File: src/rtl/qmac_vec.sv
// qmac_vec: multi-lane quantized MAC engine.
// Accumulates the sum of LANES signed products over a programmed number of beats into a
// saturating accumulator, then requantizes with round-half-up arithmetic shift and clamp.
module qmac_vec #(
  parameter int unsigned IN_W  = 8,
  parameter int unsigned LANES = 4,
  parameter int unsigned ACC_W = 32,
  parameter int unsigned OUT_W = 8,
  parameter int unsigned LEN_W = 10
) (
  input  logic                    clk_i,
  input  logic                    rstn_i,
  input  logic                    start_i,
  input  logic [LEN_W-1:0]        len_i,
  input  logic [4:0]              shift_i,
  input  logic                    in_valid_i,
  output logic                    in_ready_o,
  input  logic [LANES*IN_W-1:0]   act_i,
  input  logic [LANES*IN_W-1:0]   wgt_i,
  output logic                    out_valid_o,
  input  logic                    out_ready_i,
  output logic [ACC_W-1:0]        acc_o,
  output logic [OUT_W-1:0]        q_o,
  output logic                    sat_o,
  output logic                    busy_o
);

  localparam int unsigned PRODW = 2 * IN_W;
  localparam int unsigned PW    = 2 * IN_W + $clog2(LANES);

  // Requant clamp bounds, sign-extended to the ACC_W+1 working width.
  localparam logic signed [ACC_W:0] QMAX = {{(ACC_W-OUT_W+2){1'b0}}, {(OUT_W-1){1'b1}}};
  localparam logic signed [ACC_W:0] QMIN = {{(ACC_W-OUT_W+2){1'b1}}, {(OUT_W-1){1'b0}}};

  typedef enum logic [2:0] {StIdle, StAcc, StDrain, StReq, StOut} state_e;

  state_e                   r_state, w_state_d;
  logic [LEN_W-1:0]         r_cnt;
  logic [4:0]               r_shift;
  logic                     r_drain;
  logic                     r_s1_vld;
  logic [LANES*IN_W-1:0]    r_act, r_wgt;
  logic                     r_p_vld;
  logic signed [PW-1:0]     r_p;
  logic [ACC_W-1:0]         r_acc;
  logic                     r_sat;
  logic [OUT_W-1:0]         r_q;

  logic                     w_in_ready, w_out_valid, w_busy;
  logic                     w_start, w_accept;
  logic signed [IN_W-1:0]   w_a, w_b;
  logic signed [PRODW-1:0]  w_prod;
  logic signed [PW-1:0]     w_psum;
  logic signed [ACC_W:0]    w_acc_sum;
  logic                     w_acc_ovf;
  logic [ACC_W-1:0]         w_acc_nxt;
  logic [ACC_W:0]           w_half;
  logic signed [ACC_W:0]    w_rnd, w_r;
  logic [OUT_W-1:0]         w_q;

  // Next-state and handshake decode.
  always_comb begin
    w_state_d   = r_state;
    w_in_ready  = 1'b0;
    w_out_valid = 1'b0;
    w_busy      = 1'b1;
    unique case (r_state)
      StIdle: begin
        w_busy = 1'b0;
        if (start_i) w_state_d = (len_i == '0) ? StDrain : StAcc;
      end
      StAcc: begin
        w_in_ready = 1'b1;
        if (in_valid_i && (r_cnt == LEN_W'(1))) w_state_d = StDrain;
      end
      // Product and accumulate stages take a fixed two cycles to empty.
      StDrain: if (r_drain) w_state_d = StReq;
      StReq:   w_state_d = StOut;
      StOut: begin
        w_out_valid = 1'b1;
        if (out_ready_i) w_state_d = StIdle;
      end
      default: w_state_d = StIdle;
    endcase
  end

  assign w_start  = (r_state == StIdle) && start_i;
  assign w_accept = w_in_ready && in_valid_i;

  // Sum of lane products at full precision; cannot overflow PW bits.
  always_comb begin
    w_psum = '0;
    w_a    = '0;
    w_b    = '0;
    w_prod = '0;
    for (int unsigned k = 0; k < LANES; k++) begin
      w_a    = r_act[k*IN_W +: IN_W];
      w_b    = r_wgt[k*IN_W +: IN_W];
      w_prod = PRODW'(w_a) * PRODW'(w_b);
      w_psum = w_psum + PW'(w_prod);
    end
  end

  // Saturating accumulate: overflow shows as disagreement of the top two bits.
  always_comb begin
    w_acc_sum = $signed({r_acc[ACC_W-1], r_acc}) + $signed({{(ACC_W+1-PW){r_p[PW-1]}}, r_p});
    w_acc_ovf = w_acc_sum[ACC_W] ^ w_acc_sum[ACC_W-1];
    w_acc_nxt = w_acc_sum[ACC_W-1:0];
    if (w_acc_ovf) begin
      w_acc_nxt = w_acc_sum[ACC_W] ? {1'b1, {(ACC_W-1){1'b0}}} : {1'b0, {(ACC_W-1){1'b1}}};
    end
  end

  // Requantize: round-half-up arithmetic shift, then clamp to OUT_W.
  always_comb begin
    w_half = '0;
    if ((r_shift != 5'd0) && (32'(r_shift) < ACC_W)) begin
      w_half = (ACC_W+1)'(1) << (r_shift - 5'd1);
    end
    w_rnd = $signed({r_acc[ACC_W-1], r_acc}) + $signed(w_half);
    if (32'(r_shift) >= ACC_W) w_r = {(ACC_W+1){r_acc[ACC_W-1]}};
    else                       w_r = w_rnd >>> r_shift;
    if (w_r > QMAX)      w_q = QMAX[OUT_W-1:0];
    else if (w_r < QMIN) w_q = QMIN[OUT_W-1:0];
    else                 w_q = w_r[OUT_W-1:0];
  end

  // Control state: FSM, beat counter, captured shift, drain timer.
  always_ff @(posedge clk_i or negedge rstn_i) begin
    if (!rstn_i) begin
      r_state <= StIdle;
      r_cnt   <= '0;
      r_shift <= '0;
      r_drain <= 1'b0;
    end else begin
      r_state <= w_state_d;
      if (w_start) begin
        r_cnt   <= len_i;
        r_shift <= shift_i;
      end else if (w_accept) begin
        r_cnt <= r_cnt - LEN_W'(1);
      end
      r_drain <= (r_state == StDrain) ? ~r_drain : 1'b0;
    end
  end

  // Operand capture and product stage.
  always_ff @(posedge clk_i or negedge rstn_i) begin
    if (!rstn_i) begin
      r_s1_vld <= 1'b0;
      r_act    <= '0;
      r_wgt    <= '0;
      r_p_vld  <= 1'b0;
      r_p      <= '0;
    end else begin
      r_s1_vld <= w_accept;
      if (w_accept) begin
        r_act <= act_i;
        r_wgt <= wgt_i;
      end
      r_p_vld <= r_s1_vld;
      if (r_s1_vld) r_p <= w_psum;
    end
  end

  // Accumulator, sticky saturation flag and requantized result.
  always_ff @(posedge clk_i or negedge rstn_i) begin
    if (!rstn_i) begin
      r_acc <= '0;
      r_sat <= 1'b0;
      r_q   <= '0;
    end else begin
      if (w_start) begin
        r_acc <= '0;
        r_sat <= 1'b0;
      end else if (r_p_vld) begin
        r_acc <= w_acc_nxt;
        if (w_acc_ovf) r_sat <= 1'b1;
      end
      if (r_state == StReq) r_q <= w_q;
    end
  end

  assign in_ready_o  = w_in_ready;
  assign out_valid_o = w_out_valid;
  assign busy_o      = w_busy;
  assign acc_o       = r_acc;
  assign q_o         = r_q;
  assign sat_o       = r_sat;

endmodule
File: config.mk
export PLATFORM = ihp-sg13g2
export DESIGN_NAME = qmac_vec
export DESIGN_NICKNAME = d
export VERILOG_FILES = /design/src/rtl/qmac_vec.sv
export SDC_FILE = /design/constraint.sdc
export NUM_CORES = 1
export LEC_CHECK = 0
export BUFFER_PORTS_ARGS = -buffer_cell sg13g2_buf_2
export CAP_MARGIN = 20
export CORE_MARGIN = 24
export CORE_UTILIZATION = 41
export CTS_BUF_LIST = sg13g2_buf_8 sg13g2_buf_16
export CTS_CLUSTER_SIZE = 5
export DETAILED_ROUTE_END_ITERATION = 7
export SLEW_MARGIN = 20
export SYNTH_ARGS = -nofsm -noshare
export SYNTH_HDL_FRONTEND = slang
export SYNTH_SLANG_ARGS = --single-unit
File: constraint.sdc
create_clock -name clk_i -period 7.95 [get_ports clk_i]
set_clock_uncertainty 0.15 [all_clocks]
set_input_delay 1.59 -clock clk_i [delete_from_list [all_inputs] [get_ports clk_i]]
set_output_delay 1.59 -clock clk_i [all_outputs]
set_load 0.02 [all_outputs]
File: ihp-sg13g2_excerpts/config.mk
# From ihp-sg13g2/config.mk (excerpt)
# The design's config.mk overrides what is set with ?=.
export DONT_USE_CELLS += \
sg13g2_lgcp_1 \
sg13g2_sighold \
sg13g2_slgcp_1 \
sg13g2_dfrbp_2
export MIN_ROUTING_LAYER    ?= Metal2
export MAX_ROUTING_LAYER    ?= Metal5
File: ihp-sg13g2_excerpts/tech.lef
# From ihp-sg13g2/lef/sg13g2_tech.lef (excerpt)
LAYER Metal1
  TYPE ROUTING ;
  DIRECTION HORIZONTAL ;
  PITCH 0.42 ;
  WIDTH 0.16 ;
END Metal1
LAYER Metal2
  TYPE ROUTING ;
  DIRECTION VERTICAL ;
  PITCH 0.48 ;
  WIDTH 0.20 ;
END Metal2
LAYER Metal3
  TYPE ROUTING ;
  DIRECTION HORIZONTAL ;
  PITCH 0.42 ;
  WIDTH 0.20 ;
END Metal3
LAYER Metal4
  TYPE ROUTING ;
  DIRECTION VERTICAL ;
  PITCH 0.48 ;
  WIDTH 0.20 ;
END Metal4
LAYER Metal5
  TYPE ROUTING ;
  DIRECTION HORIZONTAL ;
  PITCH 0.42 ;
  WIDTH 0.20 ;
END Metal5
# From ihp-sg13g2/lef/sg13g2_stdcell.lef (excerpt)
SITE CoreSite
  CLASS CORE ;
  SIZE 0.48 BY 3.78 ;
END CoreSite
File: ihp-sg13g2_excerpts/setRC.tcl
# From ihp-sg13g2/setRC.tcl (excerpt)
# kohm/um and pF/um, for estimates until the routed wires are extracted.
set_layer_rc -layer Metal2 -resistance 2.53519E-03 -capacitance 1.69121E-04
set_layer_rc -layer Metal3 -resistance 1.54329E-03 -capacitance 1.82832E-04
set_layer_rc -layer Metal4 -resistance 6.31424E-04 -capacitance 1.66454E-04
set_layer_rc -layer Metal5 -resistance 6.84051E-04 -capacitance 8.57431E-05
set_wire_rc -signal -resistance 2.07259E-03 -capacitance 1.73072E-04
set_wire_rc -clock -resistance 2.48603E-03 -capacitance 1.44812E-04
File: ihp-sg13g2_excerpts/cells.lib
/* An excerpt, not the whole library; the values are those that the flow read. It holds, for a
   selection of cell families, the type with the most instances after synthesis of the first run. It
   also covers part of the worst setup path after layout of the first run. Delay tables are given
   for some arcs of that path. Of an arc's conditions, only those that set its delay on the path are
   kept. Other cells, attributes and tables are omitted. */
/* ihp-sg13g2/lib/sg13g2_stdcell_typ_1p20V_25C.lib */
library (sg13g2_stdcell_typ_1p20V_25C) {
  delay_model : table_lookup;
  capacitive_load_unit (1,pf);
  leakage_power_unit : "1pW";
  time_unit : "1ns";
  voltage_unit : "1V";
  nom_temperature : 25;
  nom_voltage : 1.2;
  operating_conditions (sg13g2_stdcell_typ_1p20V_25C) {
    process : 1;
    temperature : 25;
    voltage : 1.2;
  }
  lu_table_template (TIMING_DELAY_7x7ds1) {
    variable_1 : input_net_transition;
    variable_2 : total_output_net_capacitance;
  }
  cell (sg13g2_a22oi_1) {
    area : 10.8486;
    pin (Y) {
      direction : "output";
      function : "!((A1*A2)+(B1*B2))";
      timing () {
        related_pin : "B1";
        timing_sense : negative_unate;
        timing_type : combinational;
        when : "(A1 * !A2)";
        cell_fall (TIMING_DELAY_7x7ds1) {
          index_1 ("0.0186, 0.0966, 0.174, 0.3294, 0.6408, 1.263, 2.5074");
          index_2 ("0.001, 0.0234, 0.039, 0.0648, 0.108, 0.18, 0.3");
          values ( \
            "0.0392895, 0.132523, 0.196442, 0.30198, 0.478713, 0.772767, 1.26256", \
            "0.0650739, 0.169775, 0.234439, 0.340291, 0.517098, 0.811561, 1.30114", \
            "0.0807496, 0.201356, 0.269038, 0.376183, 0.553323, 0.847641, 1.33809", \
            "0.101953, 0.253105, 0.329126, 0.443632, 0.624518, 0.919581, 1.40981", \
            "0.129183, 0.333669, 0.427206, 0.559187, 0.756708, 1.06264, 1.55541", \
            "0.164868, 0.452975, 0.575339, 0.742205, 0.976654, 1.3183, 1.8381", \
            "0.213162, 0.613124, 0.787726, 1.0131, 1.31454, 1.73101, 2.32556" \
          );
        }
      }
    }
    pin (A1) {
      direction : "input";
      capacitance : 0.00310361;
    }
    pin (A2) {
      direction : "input";
      capacitance : 0.00309569;
    }
    pin (B1) {
      direction : "input";
      capacitance : 0.00303787;
    }
    pin (B2) {
      direction : "input";
      capacitance : 0.00301539;
    }
  }
  cell (sg13g2_and3_1) {
    area : 12.7008;
    pin (X) {
      direction : "output";
      function : "(A*B*C)";
      timing () {
        related_pin : "A";
        timing_sense : positive_unate;
        timing_type : combinational;
        cell_rise (TIMING_DELAY_7x7ds1) {
          index_1 ("0.0186, 0.0966, 0.174, 0.3294, 0.6408, 1.263, 2.5074");
          index_2 ("0.001, 0.0234, 0.039, 0.0648, 0.108, 0.18, 0.3");
          values ( \
            "0.0899004, 0.165508, 0.209471, 0.281288, 0.400776, 0.599982, 0.93139", \
            "0.1217, 0.197818, 0.242069, 0.313883, 0.43344, 0.632438, 0.963896", \
            "0.144849, 0.222502, 0.266775, 0.338806, 0.458543, 0.657591, 0.989024", \
            "0.178454, 0.258423, 0.302779, 0.374426, 0.494357, 0.693771, 1.02473", \
            "0.226037, 0.313478, 0.357944, 0.429448, 0.548757, 0.747438, 1.07902", \
            "0.290366, 0.391842, 0.437284, 0.509197, 0.628273, 0.826591, 1.15729", \
            "0.379862, 0.503933, 0.553789, 0.627627, 0.746553, 0.945485, 1.27672" \
          );
        }
      }
    }
    pin (A) {
      direction : "input";
      capacitance : 0.00253572;
    }
    pin (B) {
      direction : "input";
      capacitance : 0.00251441;
    }
    pin (C) {
      direction : "input";
      capacitance : 0.00252248;
    }
  }
  cell (sg13g2_nand2_1) {
    area : 7.2576;
    cell_leakage_power : 81.2456;
    pin (Y) {
      direction : "output";
      function : "!(A*B)";
    }
    pin (A) {
      direction : "input";
      capacitance : 0.00288593;
    }
    pin (B) {
      direction : "input";
      capacitance : 0.00297812;
    }
  }
  cell (sg13g2_o21ai_1) {
    area : 9.072;
    cell_leakage_power : 126.64;
    pin (Y) {
      direction : "output";
      function : "!((A1+A2)*B1)";
      timing () {
        related_pin : "A2";
        timing_sense : negative_unate;
        timing_type : combinational;
        cell_rise (TIMING_DELAY_7x7ds1) {
          index_1 ("0.0186, 0.0966, 0.174, 0.3294, 0.6408, 1.263, 2.5074");
          index_2 ("0.001, 0.0234, 0.039, 0.0648, 0.108, 0.18, 0.3");
          values ( \
            "0.0584838, 0.216364, 0.323736, 0.501108, 0.797254, 1.29094, 2.11355", \
            "0.0878974, 0.251992, 0.359716, 0.537206, 0.834034, 1.32767, 2.1505", \
            "0.108542, 0.286795, 0.394957, 0.572486, 0.869307, 1.3633, 2.186", \
            "0.138326, 0.351492, 0.466028, 0.646014, 0.942668, 1.43697, 2.25916", \
            "0.182284, 0.454787, 0.590403, 0.787454, 1.09313, 1.58775, 2.4096", \
            "0.246029, 0.602823, 0.773941, 1.01491, 1.36082, 1.8818, 2.7062", \
            "0.341258, 0.812032, 1.03885, 1.34698, 1.78162, 2.39048, 3.28783" \
          );
        }
      }
    }
    pin (A1) {
      direction : "input";
      capacitance : 0.00337155;
    }
    pin (A2) {
      direction : "input";
      capacitance : 0.0033406;
    }
    pin (B1) {
      direction : "input";
      capacitance : 0.00320963;
    }
  }
  cell (sg13g2_xnor2_1) {
    area : 14.5152;
    cell_leakage_power : 194.767;
    pin (Y) {
      direction : "output";
      function : "!(A^B)";
    }
    pin (A) {
      direction : "input";
      capacitance : 0.00562179;
    }
    pin (B) {
      direction : "input";
      capacitance : 0.00508831;
    }
  }
}
# Cells and area after synthesis of the first run, for the excerpt's cell types
# cell count total_area_um2
set synth_cell_usage {}
lappend synth_cell_usage {nand2_1 659 4782.8}
lappend synth_cell_usage {o21ai_1 498 4517.9}
lappend synth_cell_usage {xnor2_1 482 6996.3}
lappend synth_cell_usage {a22oi_1 114 1236.7}
lappend synth_cell_usage {and3_1 16 203.2}
lappend synth_cell_usage {{other types (33)} 2627 31922.6}
lappend synth_cell_usage {{all cells} 4396 49659.4}

# Cell delays on the worst setup path of the routed design of the first run
# Extracted parasitics: loads include the wires, and delays are computed at the effective capacitance, not at the whole load.
dict set report layout_path_start {
  kind {register -> register}
  launch_clk_at_ns 0.3089
}
# cell arc edge_in_out wire_delay_in_ns input_slew_ns fanout load_pF arc_delay_ns
set layout_arcs {}
lappend layout_arcs {dfrbpq_1 {CLK -> Q} {rise -> fall} 0.0000 0.0192 6 0.0374 0.2400}
lappend layout_arcs {buf_1 {A -> X} {fall -> fall} 0.0011 0.1200 8 0.0361 0.1767}
lappend layout_arcs {buf_1 {A -> X} {fall -> fall} 0.0005 0.1174 8 0.0349 0.1735}
lappend layout_arcs {buf_1 {A -> X} {fall -> fall} 0.0005 0.1140 8 0.0342 0.1709}
lappend layout_arcs {nor3_1 {A -> Y} {fall -> rise} 0.0002 0.1117 3 0.0144 0.2258}
lappend layout_arcs {and2_1 {B -> X} {rise -> rise} 0.0001 0.2128 2 0.0079 0.1526}
lappend layout_arcs {a21o_1 {A1 -> X} {rise -> rise} 0.0001 0.0482 1 0.0049 0.1067}
lappend layout_arcs {a22oi_1 {B1 -> Y} {rise -> fall} 0.0000 0.0351 6 0.0225 0.1363}
lappend layout_arcs {nand3b_1 {A_N -> Y} {fall -> fall} 0.0003 0.2364 3 0.0135 0.2151}
lappend layout_arcs {a21o_1 {A2 -> X} {fall -> fall} 0.0001 0.1385 1 0.0075 0.1627}
lappend layout_arcs {a221oi_1 {A1 -> Y} {fall -> rise} 0.0001 0.0417 2 0.0110 0.2054}
lappend layout_arcs {o21ai_1 {A2 -> Y} {rise -> fall} 0.0001 0.2034 3 0.0133 0.1482}
lappend layout_arcs {{[4 not listed]} n/a n/a n/a n/a n/a n/a n/a}
lappend layout_arcs {a221oi_1 {A2 -> Y} {rise -> fall} 0.0000 0.1281 2 0.0091 0.1373}
lappend layout_arcs {nor2_1 {B -> Y} {fall -> rise} 0.0002 0.1056 1 0.0050 0.0862}
lappend layout_arcs {a21oi_1 {B1 -> Y} {rise -> fall} 0.0000 0.0728 2 0.0100 0.0653}
lappend layout_arcs {o21ai_1 {A2 -> Y} {fall -> rise} 0.0001 0.0961 4 0.0214 0.2370}
lappend layout_arcs {nand2b_1 {A_N -> Y} {rise -> rise} 0.0005 0.2406 2 0.0114 0.1506}
lappend layout_arcs {o21ai_1 {A2 -> Y} {rise -> fall} 0.0002 0.0874 1 0.0041 0.0742}
lappend layout_arcs {a221oi_1 {B1 -> Y} {fall -> rise} 0.0000 0.0607 2 0.0088 0.1806}
lappend layout_arcs {nand3_1 {B -> Y} {rise -> fall} 0.0001 0.1787 1 0.0049 0.1249}
lappend layout_arcs {or4_1 {D -> X} {fall -> fall} 0.0001 0.0814 1 0.0039 0.1730}
lappend layout_arcs {o21ai_1 {A2 -> Y} {fall -> rise} 0.0000 0.0443 7 0.0302 0.2747}
lappend layout_arcs {and3_1 {A -> X} {rise -> rise} 0.0007 0.3206 1 0.0057 0.1932}
lappend layout_arcs {o21ai_1 {A2 -> Y} {rise -> fall} 0.0001 0.0496 1 0.0024 0.0546}
dict set report layout_capture {
  arrival_time_ns 5.0536
  required_time_ns 7.9786
  slack_ns 2.9250
}

==> flow_metrics.env, run 1 <==
export IMPL_wl_metal2_mm=58.4
export IMPL_place_ws_ps=3070
export IMPL_cts_hold_buf=0
export IMPL_cap_violations=0
export IMPL_worst_hold_path_type="reg -> reg"
export IMPL_ys_types=38
export IMPL_io_pins=128
export IMPL_fin_crit_sh_pct=63.2
export IMPL_clock_latency_ps=310
export IMPL_worstSetupPathType="reg -> reg"
export IMPL_cp_max_fo=8
export IMPL_syn_inst=4396
export IMPL_yosysSeqAreaShare_pct=14.2
export IMPL_globalplace_congestion=0.519
export IMPL_drc_errors=0
export IMPL_cts_max_path_buffers=3
export IMPL_synth_area_um2=49700
export IMPL_syn_nets=4480
export IMPL_arrival_ps=5050
export IMPL_finalWorstSetupSlack_ps=2930
export IMPL_setup_tns_ps=0
export IMPL_wl_metal3_mm=48.0
export IMPL_dieArea_um2=157000
export IMPL_cp_start_kind="register"
export IMPL_grt_usage_pct=9.16
export IMPL_nWellTaps=0
export IMPL_routed_via_density=6.61
export IMPL_final_net_count=4450
export IMPL_cp_required_ps=7980
export IMPL_grt_max_degree=17
export IMPL_postRouteAntennaNets=0
export IMPL_period_needed_ps=5030
export IMPL_dieWidth_um=396
export IMPL_start_util_pct=41.5
export IMPL_drv_fanout=1
export IMPL_cts_clk_slew_worst_paths_ps=20
export IMPL_dp_hpwl_mm=94.8
export IMPL_cts_setup_buffers=0
export IMPL_yosys_warnings=1
export IMPL_drive_above_1_share_pct=4.32
export IMPL_htree_levels=5
export IMPL_cts_buffers=49
export IMPL_dr_pass1_iters=5
export IMPL_ys_ff_latch=144
export IMPL_final_common_cell="nand2_1"
export IMPL_fp_row_count=91
export IMPL_holdWs_ps=108
export IMPL_max_slew_margin_rel_pct=80.0
export IMPL_drt_iter0_markers=1921
export IMPL_critPathCaptureType="register"
export IMPL_overflow=0
export IMPL_drt_total_wl_mm=114
export IMPL_slew_viol_final=0
export IMPL_core_area_um2=120000
export IMPL_io_buffers=127
export IMPL_rrSetupSlack_ps=2930
export IMPL_grt_pass1_vias=27000
export IMPL_violations="fanout limit"
export IMPL_hold_viol=0
export IMPL_finalSetupViolations=0
export IMPL_rsz0062_at_grt="false"
export IMPL_grt_pass1_wl_mm=177
export IMPL_cts_resized=0
export IMPL_dr_total_vias=29000
export IMPL_die_y_um=396
export IMPL_avgSynthCellArea_um2=11.3
export IMPL_wl_per_cell_um=25.9
export IMPL_timing_worst_slew_pin_value_ps=501
export IMPL_cts_tree="done"
export IMPL_grt_antenna_before_repair=0
export IMPL_reg2regPathDepth=27
export IMPL_hold_depth=1
export IMPL_max_freq_mhz=199
export IMPL_status="finished, violations left"
export IMPL_ys_top_cells_by_area="dfrbpq_1 (14%), xnor2_1 (14%), nand2_1 (9.6%)"
export IMPL_synth_top_area_share_pct=14.2
export IMPL_root_buffer="buf_16"
export IMPL_wl_metal4_mm=7.06
export IMPL_n_antenna_cell=0
export IMPL_clkSinkCount=144
export IMPL_synth_ff_type="dfrbpq_1"
export IMPL_syn_to_final_growth_pct=1.71
export IMPL_yosys_area_top_type="dfrbpq_1"
export IMPL_layout_common_cells="nand2_1 (659), o21ai_1 (498), xnor2_1 (482), nor2_1 (339)"
## metrics by stage
stage,utilization [%],cells,cell area [um2]
finish,42.2,4380,50500
global route,42.2,4380,50500
CTS,42.2,4380,50500
detailed placement,40.3,4315,48200
global placement,40.3,4315,48200
floorplan,-,4396,49700
## cell families after synthesis
| group | synth area share, % |
|---|---|
| simple gates | 29.8 |
| flops | 14.2 |
| buf+inv | 11.2 |
| compound gates | 21.9 |
| xor+xnor | 19.4 |
| mux | 3.49 |
## worst paths after layout
path / start / endpoint
worst min register to register: r_drain / r_drain
max in group asynchronous: rstn_i / q_o[4]
min in group asynchronous: rstn_i / r_wgt[21]
worst max-delay path: r_shift[2] / q_o[3]
worst max register to register: r_shift[2] / q_o[3]
worst min-delay path: r_drain / r_drain
## cell usage after synthesis (all sizes together) (102+ instances only)
| cell | instances |
|---|---|
| dfrbpq | 144 |
| nand3 | 109 |
| and2 | 106 |
| nand2 | 662 |
| nor2 | 340 |
| buf | 509 |
| a21o | 119 |
| xnor2 | 482 |
| nand2b | 102 |
| o21ai | 498 |
| a22oi | 114 |
| inv | 139 |
| a21oi | 304 |
| xor2 | 183 |
## sequential cells by signal, summed over array words and instances (netlist names)
register	flops
r_act	32
sat_o	1
r_cnt	10
acc_o	32
r_p	18
q_o	8
r_shift	5
r_p_vld	1
r_drain	1
r_state	3
r_s1_vld	1
r_wgt	32
## per-layer routing
layer   track usage [%]  part of all wire [%]  vias to the layer above
Metal1                -                     -                    14700
Metal5                0                 0.041                        -
Metal4            0.308                   6.2                        8
Metal2             23.2                    51                    13300
Metal3             14.0                    42                      991
## critical path: stages (launching register included)
cell      delay (ps)
dfrbpq_1         240
buf_1            180
buf_1            170
buf_1            170
nor3_1           230
and2_1           150
a21o_1           110
a22oi_1          140
nand3b_1         220
a21o_1           160
a221oi_1         210
o21ai_1          150
a221oi_1         350
a21oi_1          140
a21o_1           240
nor2_1           150
a221oi_1         140
nor2_1            90
a21oi_1           70
o21ai_1          240
nand2b_1         150
o21ai_1           70
a221oi_1         180
nand3_1          120
or4_1            170
o21ai_1          270
and3_1           190
o21ai_1           50
## final cells by class
cell class / instances / area (um2)
Clock buffer: 49 / 2220
Clock inverter: 16 / 87.1
Fill cell: 7779 / 69200
Inverter: 139 / 758
Multi-Input combinational cell: 3604 / 37100
Sequential cell: 144 / 7050
Timing Repair Buffer: 428 / 3340
Power of run 1 is left out: the tool's default activity adds up to more than one toggle a clock period on the data nets, which glitch-free logic cannot reach.
==> run 2: changes to the inputs <==
- clock period: 7.95 -> 4.91 ns (I/O delays scaled with it)
==> flow_metrics.env, run 2 (synthesis results as in run 1) <==
export IMPL_worstSetupPathType="reg -> reg"
export IMPL_fin_crit_sh_pct=92.7
export IMPL_drt_total_wl_mm=115
export IMPL_grt_pass1_vias=27200
export IMPL_reg2regPathDepth=29
export IMPL_syn_to_final_growth_pct=2.66
export IMPL_cts_clk_slew_worst_paths_ps=20
export IMPL_cap_violations=0
export IMPL_cp_max_fo=8
export IMPL_cp_required_ps=4950
export IMPL_root_buffer="buf_16"
export IMPL_cpMostUsedCell="xnor2_1"
export IMPL_die_y_um=396
export IMPL_cp_start_kind="register"
export IMPL_drt_iter0_markers=1786
export IMPL_routed_via_density=6.57
export IMPL_cts_max_path_buffers=3
export IMPL_timing_worst_slew_pin_value_ps=528
export IMPL_io_pins=128
export IMPL_clock_latency_ps=320
export IMPL_drv_fanout=1
export IMPL_finalSetupViolations=0
export IMPL_dieWidth_um=396
export IMPL_hold_viol=0
export IMPL_max_stage_delay_ps=270
export IMPL_r2r_start="r_act[25]"
export IMPL_wl_per_cell_um=25.9
export IMPL_place_ws_ps=274
export IMPL_drive_above_1_share_pct=4.66
export IMPL_max_freq_mhz=220
export IMPL_dr_pass1_iters=5
export IMPL_drc_errors=0
export IMPL_hold_depth=2
export IMPL_dr_total_vias=29200
export IMPL_n_antenna_cell=0
export IMPL_postRouteAntennaNets=0
export IMPL_final_net_count=4510
export IMPL_hold_end="q_o[7]"
export IMPL_critPathCaptureType="register"
export IMPL_core_area_um2=120000
export IMPL_violations="fanout limit"
export IMPL_setup_tns_ps=0
export IMPL_max_slew_margin_rel_pct=78.9
export IMPL_grt_max_degree=17
export IMPL_slew_viol_final=0
export IMPL_grt_pass1_wl_mm=177
export IMPL_htree_levels=5
export IMPL_stdcell_count=4440
export IMPL_period_needed_ps=4550
export IMPL_cts_tree="done"
export IMPL_status="finished, violations left"
export IMPL_rrSetupSlack_ps=360
export IMPL_arrival_ps=4590
export IMPL_overflow=0
export IMPL_dp_cells=4340
export IMPL_globalplace_congestion=0.503
export IMPL_dieArea_um2=157000
export IMPL_cts_buffers=49
export IMPL_clkSinkCount=144
export IMPL_critPathSlowestCell="dfrbpq_1"
export IMPL_dp_hpwl_mm=95.4
export IMPL_grt_usage_pct=9.20
export IMPL_hold_start="q_o[7]"
export IMPL_finalWorstSetupSlack_ps=359
export IMPL_final_common_cell="nand2_1"
export IMPL_nWellTaps=0
export IMPL_timing_rr_end="r_p[16]"
export IMPL_io_buffers=127
export IMPL_fp_row_count=91
export IMPL_layout_common_cells="nand2_1 (657), o21ai_1 (498), xnor2_1 (482), buf_1 (347), nor2_1 (338)"
export IMPL_worst_hold_path_type="reg -> reg"
export IMPL_start_util_pct=41.5
export IMPL_grt_antenna_before_repair=1
[run 2: changes by cell type in the layout (fill, tap and decap cells not counted), sizes merged]
| cell | delta |
|---|---|
| buf | +60 |
[run 2: worst max path at each step]
| stage | startpoint | cells after the start | endpoint |
|---|---|---|---|
| after CTS | r_act[25] | 27 | r_p[16] |
| after global placement | r_act[24] | 25 | r_p[16] |
| after detailed placement | r_act[25] | 27 | r_p[16] |
| after floorplan | r_act[18] | 30 | r_p[16] |
| final | r_act[25] | 29 | r_p[16] |
| after global routing | r_act[25] | 30 | r_p[16] |
[run 2: timing repair]
action                     4_1_cts  5_1_grt
hold buffers                     0        0
setup buffers                    0       35
resized for setup                0        4
setup endpoints to repair        0        4
[run 2: worst max-delay path, delay by kind of cell (launching register included)]
kind / cells / cell delay [ps]
AND/OR/NAND/NOR: 10 / 1330
AO/OA/AOI/OAI: 9 / 1090
XOR/XNOR: 5 / 890
buffers and inverters: 4 / 580
flip-flops: 1 / 270
multiplexers: 1 / 110
[run 2: per-stage QoR]
stage / hold slack [ps] / util (%) / instance area, um2
after detailed placement: 126 / 40.4 / 48400
after floorplan: 41.1 / - / 49700
after global placement: 112 / 40.4 / 48400
after CTS: 133 / 42.4 / 50700
final: 130 / 42.6 / 51000
after global routing: 143 / 42.6 / 51000
[run 2: per-layer routing]
layer	share of wire [%]	vias up	GRT usage, %	wire length, um
Metal5	0.20	-	0	233
Metal4	5.6	29	0.192	6500
Metal3	43	916	14.5	49200
Metal2	51	13400	22.9	59100
Metal1	-	14800	-	-
[run 2: area by class of cell]
cell class,instances,area [um2]
Sequential cell,144,7060
Fill cell,7746,68700
Multi-Input combinational cell,3604,37100
Timing Repair Buffer,488,3800
Clock inverter,16,87.1
Inverter,139,758
Clock buffer,49,2220
Power of run 2 is left out for the same reason.
